File: config.mk
export PLATFORM = ihp-sg13g2
export DESIGN_NAME = phy_tx
export DESIGN_NICKNAME = d
export VERILOG_FILES = /design/src/rtl/phy_pkg.sv /design/src/rtl/phy_tx_byte_pack.sv /design/src/rtl/phy_tx.sv
export SDC_FILE = /design/constraint.sdc
export NUM_CORES = 1
export LEC_CHECK = 0
export BUFFER_PORTS_ARGS = -buffer_cell sg13g2_buf_2
export CORE_MARGIN = 25
export CORE_UTILIZATION = 30
export DETAILED_ROUTE_END_ITERATION = 7
export PLACE_DENSITY = 0.55
export SYNTH_ARGS = -nofsm -noshare
export SYNTH_HDL_FRONTEND = slang
export SYNTH_HIERARCHICAL = 1
export SYNTH_SLANG_ARGS = --single-unit
File: constraint.sdc
create_clock -name i_clk -period 1.7 [get_ports i_clk]
set_clock_uncertainty 0.15 [all_clocks]
set_input_delay 0.17 -clock i_clk [delete_from_list [all_inputs] [get_ports i_clk]]
set_output_delay 0.17 -clock i_clk [all_outputs]
set_load 0.02 [all_outputs]
File: src/rtl/phy_pkg.sv
// Shared definitions for the GT PHY transmit path: 8b/10b K/D byte codes,
// the idle word, the header preload and the transmit FSM state encoding.
package phy_pkg;

    // Control and data characters used on the wire
    localparam logic [7:0] K_COMMA = 8'hBC;
    localparam logic [7:0] D_ALIGN = 8'h50;
    localparam logic [7:0] K_START = 8'hFB;
    localparam logic [7:0] K_END   = 8'hFD;
    localparam logic [7:0] D_PAD   = 8'h12;

    // Idle filler: comma/align pairs, commas flagged as K characters
    localparam logic [31:0] IDLE_WORD = {D_ALIGN, K_COMMA, D_ALIGN, K_COMMA};
    localparam logic [3:0]  IDLE_K    = 4'b0101;

    // Header shares the idle charisk pattern (comma in byte 0, start in byte 2)
    localparam logic [3:0]  HEADER_K  = 4'b0101;
    localparam logic [3:0]  DATA_K    = 4'b0000;

    // Carry preload so the first beat of a frame produces comma/align/start
    localparam logic [23:0] CARRY_INIT = {K_START, D_ALIGN, K_COMMA};

    typedef enum logic [1:0] {
        ST_IDLE = 2'd0,
        ST_DATA = 2'd1,
        ST_TAIL = 2'd2,
        ST_GAP  = 2'd3
    } tx_state_t;

    // Number of valid bytes in a last beat; an empty keep still carries one byte
    function automatic logic [2:0] keep_to_n(input logic [3:0] keep);
        if (keep[3]) begin
            return 3'd4;
        end else if (keep[2]) begin
            return 3'd3;
        end else if (keep[1]) begin
            return 3'd2;
        end else begin
            return 3'd1;
        end
    endfunction

endpackage

File: src/rtl/phy_tx_byte_pack.sv
// Combinational word builder for phy_tx. Normal words place the new beat's
// first byte on top of the three carried bytes; tail words close the frame
// with the end K-char after the remaining carried bytes and pad above it.
module phy_tx_byte_pack
    import phy_pkg::*;
(
    input  logic [23:0] carry,
    input  logic [7:0]  beat_byte,
    input  logic [2:0]  n,
    input  logic        is_header,
    input  logic        is_tail,
    output logic [31:0] word,
    output logic [3:0]  charisk
);

    logic [31:0] carry_ext;

    assign carry_ext = {D_PAD, carry};

    // Select between shifted payload word and end-of-frame tail word
    always_comb begin
        word    = {beat_byte, carry};
        charisk = is_header ? HEADER_K : DATA_K;
        if (is_tail) begin
            for (int i = 0; i < 4; i++) begin
                if (i < int'(n) - 1) begin
                    word[8*i +: 8] = carry_ext[8*i +: 8];
                end else if (i == int'(n) - 1) begin
                    word[8*i +: 8] = K_END;
                end else begin
                    word[8*i +: 8] = D_PAD;
                end
            end
            charisk = 4'b0001 << (n - 3'd1);
        end
    end

endmodule

File: src/rtl/phy_tx.sv
// Transmit framer for the GT PHY link. Takes 32-bit AXI-Stream frames and
// emits header, byte-shifted payload and tail words, with idle fill between.
// Optional feature macro: PHY_TX_FRAME_CNT_EN adds a 16-bit wrapping count
// of transmitted frames on o_frame_cnt.
module phy_tx
    import phy_pkg::*;
#(
    parameter int MIN_GAP = 1
) (
    input  logic        i_clk,
    input  logic        i_rst,
    input  logic        i_axi_s_valid,
    input  logic        i_axi_s_last,
    input  logic [3:0]  i_axi_s_keep,
    input  logic [31:0] i_axi_s_data,
    output logic        o_axi_s_ready,
    input  logic        i_gt_tx_ready,
    output logic [31:0] o_gt_tx_data,
    output logic [3:0]  o_gt_tx_charisk,
    output logic        o_tx_err
`ifdef PHY_TX_FRAME_CNT_EN
    ,
    output logic [15:0] o_frame_cnt
`endif
);

    // Gap counter counts down to zero, so it is loaded with one less than the gap
    localparam logic [3:0] GAP_LOAD = 4'((MIN_GAP > 0) ? MIN_GAP - 1 : 0);

    tx_state_t   state;
    logic [23:0] carry;
    logic [2:0]  tail_n;
    logic [3:0]  gap_cnt;
    logic        accept;
    logic [31:0] pack_word;
    logic [3:0]  pack_k;

    assign accept = i_axi_s_valid & o_axi_s_ready;

    phy_tx_byte_pack u_byte_pack (
        .carry     (carry),
        .beat_byte (i_axi_s_data[7:0]),
        .n         (tail_n),
        .is_header (state == ST_IDLE),
        .is_tail   (state == ST_TAIL),
        .word      (pack_word),
        .charisk   (pack_k)
    );

    // Framing FSM with carry tracking and registered wire outputs
    always_ff @(posedge i_clk) begin
        if (!i_rst) begin
            state           <= ST_IDLE;
            carry           <= CARRY_INIT;
            tail_n          <= 3'd1;
            gap_cnt         <= 4'd0;
            o_gt_tx_data    <= IDLE_WORD;
            o_gt_tx_charisk <= IDLE_K;
            o_axi_s_ready   <= 1'b0;
            o_tx_err        <= 1'b0;
        end else begin
            o_tx_err        <= 1'b0;
            o_gt_tx_data    <= IDLE_WORD;
            o_gt_tx_charisk <= IDLE_K;
            case (state)
                ST_IDLE: begin
                    if (accept) begin
                        o_gt_tx_data    <= pack_word;
                        o_gt_tx_charisk <= pack_k;
                        carry           <= i_axi_s_data[31:8];
                        if (i_axi_s_last) begin
                            tail_n        <= keep_to_n(i_axi_s_keep);
                            state         <= ST_TAIL;
                            o_axi_s_ready <= 1'b0;
                        end else begin
                            state         <= ST_DATA;
                            o_axi_s_ready <= 1'b1;
                        end
                    end else begin
                        o_axi_s_ready <= i_gt_tx_ready;
                    end
                end
                ST_DATA: begin
                    if (accept) begin
                        o_gt_tx_data    <= pack_word;
                        o_gt_tx_charisk <= pack_k;
                        carry           <= i_axi_s_data[31:8];
                        if (i_axi_s_last) begin
                            tail_n        <= keep_to_n(i_axi_s_keep);
                            state         <= ST_TAIL;
                            o_axi_s_ready <= 1'b0;
                        end else begin
                            o_axi_s_ready <= 1'b1;
                        end
                    end else begin
                        o_tx_err      <= 1'b1;
                        o_axi_s_ready <= 1'b1;
                    end
                end
                ST_TAIL: begin
                    o_gt_tx_data    <= pack_word;
                    o_gt_tx_charisk <= pack_k;
                    carry           <= CARRY_INIT;
                    if (MIN_GAP > 0) begin
                        state         <= ST_GAP;
                        gap_cnt       <= GAP_LOAD;
                        o_axi_s_ready <= 1'b0;
                    end else begin
                        state         <= ST_IDLE;
                        o_axi_s_ready <= i_gt_tx_ready;
                    end
                end
                ST_GAP: begin
                    if (gap_cnt == 4'd0) begin
                        state         <= ST_IDLE;
                        o_axi_s_ready <= i_gt_tx_ready;
                    end else begin
                        gap_cnt       <= gap_cnt - 4'd1;
                        o_axi_s_ready <= 1'b0;
                    end
                end
                default: begin
                    state         <= ST_IDLE;
                    o_axi_s_ready <= 1'b0;
                end
            endcase
        end
    end

`ifdef PHY_TX_FRAME_CNT_EN
    // Count frames as their tail word goes out on the wire
    always_ff @(posedge i_clk) begin
        if (!i_rst) begin
            o_frame_cnt <= 16'd0;
        end else if (state == ST_TAIL) begin
            o_frame_cnt <= o_frame_cnt + 16'd1;
        end
    end
`endif

endmodule

==> impl_metrics.tcl, run 1 <==
set metrics [dict create \
    status "complete, but fails checks" \
    violations "fanout limit" \
    core_area_um2 18000 \
    leakagePower_nw 677 \
    syn-mean-instance-area_um2 18.4 \
    post_cts_resize_count 0 \
    fin_nets 553 \
    mostFrequentLayoutCells "buf_2 (77), dfrbpq_1 (71), tiehi (71)" \
    final_core_utilization_pct 43.5 \
    drcViolationCount 0 \
    worstSetupPathType "reg2reg" \
    busiest_layer "Metal2" \
    maxCapViolCount 0 \
    drv_slew 0 \
    synth.top_cell.area_share_pct 62.2 \
    cts_tree "done" \
    grt_max_degree 17 \
    cpMostUsedCell "buf_1" \
    cts-root-buf "buf_4" \
    numCtsBuffers 17 \
    grt_use_metal4_pct 0 \
    io-pin-count 79 \
    route.vias.total 2440 \
    p_total_mw 3.74 \
    fin_crit_sh_pct 81.2 \
    drt_first_pass_iters 4 \
    yosys-top-cells-area "dfrbpq_1 (62%), nand2_1 (5.1%), and2_1 (3.7%)" \
    drive_gt1_share_pct 19.7 \
    drtIter0Drc 63 \
    grt_usage_pct 4.49 \
    relSlewSlack_pct 86.9 \
    timing.fmax_mhz 724 \
    synth-seq-area-share_pct 62.2 \
    cts.sinks 71 \
    final_common_cell "buf_2" \
    dp_slack_ns 0.338 \
    crit_fanout 6 \
    grt_overflow 0 \
    grt_pass1_wl_mm 17.0 \
    drtAntennaViolNets 0 \
    cts.reportedPaths.clkPinSlew_ns 0.03 \
    via_per_inst 4.70 \
    dieArea_um2 34800 \
    finalCriticalPeriod_ns 1.38 \
    startpoint_type "flip-flop" \
    htree_levels 4 \
    fin_tns_setup_ns 0 \
    dpl.hpwl_mm 8.48 \
    gp_congestion 0.507 \
    crit_slowest_cell "dlygate4sd3_1" \
    finalSetupViolCount 0 \
    wl_per_cell_um 21.2 \
    clockBufferDepth 2 \
    finalHoldViolations 0 \
    critPathMaxStageDelay_ns 0.39 \
    cp.required_ns 1.77 \
    syn_area_um2 5590 \
    fillers 1118 \
    netlist_instances 304 \
    die_y_um 186 \
    layout_setup_ws_ns 0.319 \
    vdd_drop_max_uv 15500 \
    row_count 35 \
    use_metal3_pct 7.35 \
    drv_fanout 1 \
    start_util_pct 31.1 \
    yosys_warnings 4 \
    grt_pass1_vias 2610 \
    diodes 0 \
    yosysUniqueCellTypes 28 \
    die_w_um 186 \
    postCtsHoldBufs 38 \
    area_growth_pct 39.9 \
    min_path_type "in2reg" \
    cp-end-kind "flip-flop" \
    antenna_found_initial 0 \
    use_metal2_pct 11.0 \
    critPathArrivalTime_ns 1.45 \
    cts_setup_buffers 0 \
    worst_pin_slew_ns 0.328 \
    wl_mm 11.0 \
    synth-seq-cells 71 \
    tap-cell-count 0 \
    rsz0062_at_grt "false" \
    whs_ns 0.0374 \
    p_per_area_nw_per_um2 479 \
    cp_cell_sequence "buf_1, buf_1, nor2_1, nand2_1, nand3_1, dlygate4sd3_1" \
    clock_latency_ns 0.33 \
    port_buffers 77 \
    synth.largest_area_cell "dfrbpq_1" \
]
-- metal layers --
layer / share of wire [%] / vias up / wire length, um
Metal1: - / 1392 / -
Metal2: 54 / 1030 / 5990
Metal3: 45 / 18 / 4960
Metal4: 0.53 / 0 / 58
Metal5: 0 / - / 0
-- power by group --
part           switching (mW)  internal, mW
registers              0.0186          2.25
logic                   0.140         0.157
clock network           0.453         0.724
-- sequential cells by signal (all words and copies together), names as in the netlist --
name / cells
o_gt_tx_data: 32
tail_n: 3
o_axi_s_ready: 1
state: 2
o_tx_err: 1
carry: 24
o_gt_tx_charisk: 4
gap_cnt: 4
-- cells by family after synthesis --
logic type             after synthesis  share of synthesized area, %
AND/OR/NAND/NOR                    134                          21.3
flip-flops                          71                          62.2
AO/OA/AOI/OAI                       52                          9.77
buffers and inverters               45                          6.27
multiplexers                         1                         0.325
other                                1                         0.130
-- path summary, 6_finish.rpt --
| path | slack (ns) | depth (start not counted) | start | end |
|---|---|---|---|---|
| setup / recovery | 0.32 | 6 | state[1]$_SDFFE_PN0P_ | tail_n[0]$_SDFFE_PN1P_ |
| hold / removal | 0.04 | 4 | i_axi_s_last | state[0]$_SDFFE_PN0P_ |
| setup reg to reg | 0.32 | 6 | state[1]$_SDFFE_PN0P_ | tail_n[0]$_SDFFE_PN1P_ |
| hold reg to reg | 0.14 | 1 | gap_cnt[3]$_SDFFE_PN0P_ | gap_cnt[3]$_SDFFE_PN0P_ |
-- critical path: cells and delay by family, from the launching register on --
kind	cells	cell delay [ns]
buffers and inverters	3	0.67
DFF	1	0.23
and+or+nand+nor	3	0.21
-- cell usage after synthesis --
| cell type | number |
|---|---|
| and3_1 | 2 |
| a21o_1 | 14 |
| and4_1 | 2 |
| tiehi | 1 |
| nand3b_1 | 2 |
| dfrbpq_1 | 71 |
| nand3_1 | 17 |
| or2_1 | 3 |
| nand2b_1 | 23 |
| nand2b_2 | 3 |
| buf_2 | 5 |
| a21oi_1 | 16 |
| a21oi_2 | 1 |
| nor2_2 | 1 |
| a22oi_1 | 10 |
| nor4_1 | 1 |
| inv_1 | 32 |
| and2_1 | 23 |
| o21ai_1 | 11 |
| mux2_1 | 1 |
| buf_1 | 3 |
| nor2b_1 | 3 |
| buf_4 | 1 |
| nand4_1 | 2 |
| nor3_2 | 2 |
| buf_8 | 4 |
| nand2_1 | 39 |
| nor2_1 | 11 |
-- stage by stage --
stage	instances	area, um2
5_1_grt	519	7820
3_3_place_gp	455	6760
4_1_cts	519	7820
2_1_floorplan	374	6100
3_5_place_dp	455	6760
6_report	519	7820
-- cell type report --
type	count	area, um2	area share, %
clock buffer	17	392	5.01
clock inverter	9	49.0	0.626
inverter	32	174	2.23
multi-input combinational	187	1750	22.4
sequential	71	3480	44.5
tie	71	515	6.59
timing repair buffer	132	1460	18.7
(Power assumes the default switching activity.)
==> inputs of run 2 (changes only) <==
==> constraint.sdc (replaced) <==
create_clock -name i_clk -period 1.4 [get_ports i_clk]
set_clock_uncertainty 0.15 [all_clocks]
set_input_delay 0.14 -clock i_clk [delete_from_list [all_inputs] [get_ports i_clk]]
set_output_delay 0.14 -clock i_clk [all_outputs]
set_load 0.02 [all_outputs]
==> impl_metrics.tcl, run 2 (synthesis gave the netlist of run 1 again) <==
set metrics [dict create \
    cts-root-buf "buf_4" \
    largest_reg_flops 32 \
    dpl.hpwl_mm 8.54 \
    grt_overflow 0 \
    reg_top3 "o_gt_tx_data (32), carry (24)" \
    wl_per_cell_um 21.0 \
    maxCapViolCount 0 \
    diodes 0 \
    grt_max_degree 17 \
    startpoint_type "primary input" \
    drtIter0Drc 88 \
    mostFrequentLayoutCells "buf_2 (80), dfrbpq_1 (71), tiehi (71)" \
    drtAntennaViolNets 0 \
    antenna_found_initial 0 \
    seqCellArea_um2 3480 \
    grt_pass1_vias 2705 \
    fin_nets 560 \
    grt_usage_pct 4.47 \
    vdd_drop_max_uv 6860 \
    fin_crit_sh_pct 96.4 \
    clockBufferDepth 2 \
    htree_levels 4 \
    drcViolationCount 0 \
    final_common_cell "buf_2" \
    status "complete, but fails checks" \
    leakagePower_nw 674 \
    cts_tree "done" \
    whs_ns 0.0121 \
    crit_fanout 8 \
    gp_congestion 0.509 \
    dr_wl_metal3_mm 4.96 \
    critPathArrivalTime_ns 1.42 \
    cts.reportedPaths.clkPinSlew_ns 0.03 \
    grt_pass1_wl_mm 16.9 \
    largest_register "o_gt_tx_data" \
    wl_mm 11.1 \
    p_per_area_nw_per_um2 575 \
    numCtsBuffers 17 \
    route.vias.total 2476 \
    critPathLaunch "i_rst" \
    timing.fmax_mhz 741 \
    rsz0062_at_grt "false" \
    io-pin-count 79 \
    drt_first_pass_iters 4 \
    cts.sinks 71 \
    cp-end-kind "flip-flop" \
    port_buffers 77 \
    drv_fanout 1 \
    tap-cell-count 0 \
    area_growth_pct 41.6 \
    relSlewSlack_pct 89.3 \
    drt-metal2-wl_mm 5.91 \
    top_layer "Metal4" \
    via_per_inst 4.71 \
    drv_slew 0 \
    multiInputGateArea_um2 1750 \
    cp.required_ns 1.47 \
    worst_pin_slew_ns 0.268 \
    die_y_um 186 \
    finalCriticalPeriod_ns 1.35 \
    start_util_pct 31.1 \
    worstSetupPathType "in2reg" \
    dieArea_um2 34800 \
    finalHoldViolations 0 \
    p_total_mw 4.55 \
    min_from "i_axi_s_valid" \
    finalSetupViolCount 0 \
    violations "fanout limit" \
    core_area_um2 18000 \
    fin_tns_setup_ns 0 \
    fillers 1103 \
    metal4_length_um 189 \
    clock_latency_ns 0.33 \
    min_path_type "in2reg" \
    die_w_um 186 \
    row_count 35 \
    drive_gt1_share_pct 20.2 \
    reg2reg_from "o_axi_s_ready$_SDFF_PN0_" \
]
-- run 2: final timing paths --
| check | to | slack (ns) | depth (start not counted) |
|---|---|---|---|
| hold reg to reg | gap_cnt[3]$_SDFFE_PN0P_ | 0.15 | 1 |
| setup reg to reg | carry[1]$_SDFFE_PN0P_ | 0.07 | 5 |
| hold / removal | o_tx_err$_SDFF_PN0_ | 0.01 | 3 |
| setup / recovery | carry[1]$_SDFFE_PN0P_ | 0.05 | 7 |
-- run 2: power breakdown --
group / internal [mW] / switching [mW]
Clock: 0.879 / 0.547
Sequential: 2.73 / 0.0227
Combinational: 0.198 / 0.172
Total: 3.81 / 0.741
-- run 2: final cells by class --
| cell class | count | share of cell area, % |
|---|---|---|
| Clock inverter | 9 | 0.619 |
| Multi-Input combinational cell | 187 | 22.2 |
| Tie cell | 71 | 6.51 |
| Inverter | 32 | 2.20 |
| Timing Repair Buffer | 139 | 19.6 |
| Sequential cell | 71 | 44.0 |
| Clock buffer | 17 | 4.95 |
-- run 2: repair_timing --
| action | 4_1_cts | 5_1_grt |
|---|---|---|
| setup buffers | 0 | 2 |
| endpoints found under the setup margin | 0 | 1 |
| hold buffers | 41 | 0 |
| endpoints found under the hold margin | 40 | 0 |
| resized for setup | 0 | 0 |
-- run 2: critical path: stages --
cell,delay [ns]
dlygate4sd3_1,0.35
buf_2,0.11
inv_1,0.15
nor3_2,0.16
a22oi_1,0.08
dlygate4sd3_1,0.39
inv_1,0.03
-- run 2: metrics by stage --
| stage | util [%] | cell area [um2] | setup WS (ns) | std cells |
|---|---|---|---|---|
| 3_3_place_gp | 37.7 | 6780 | 0.184 | 457 |
| 2_1_floorplan | - | 6100 | 0.178 | 374 |
| 4_1_cts | 43.9 | 7890 | 0.0377 | 524 |
| 6_report | 44.0 | 7910 | 0.0510 | 526 |
| 3_5_place_dp | 37.7 | 6780 | 0.164 | 457 |
| 5_1_grt | 44.0 | 7910 | 0.00411 | 526 |
-- run 2: routing by layer --
metal,GRT usage (%),up-vias
Metal5,0,-
Metal2,10.9,1047
Metal4,0,0
Metal3,7.34,22
Metal1,-,1407
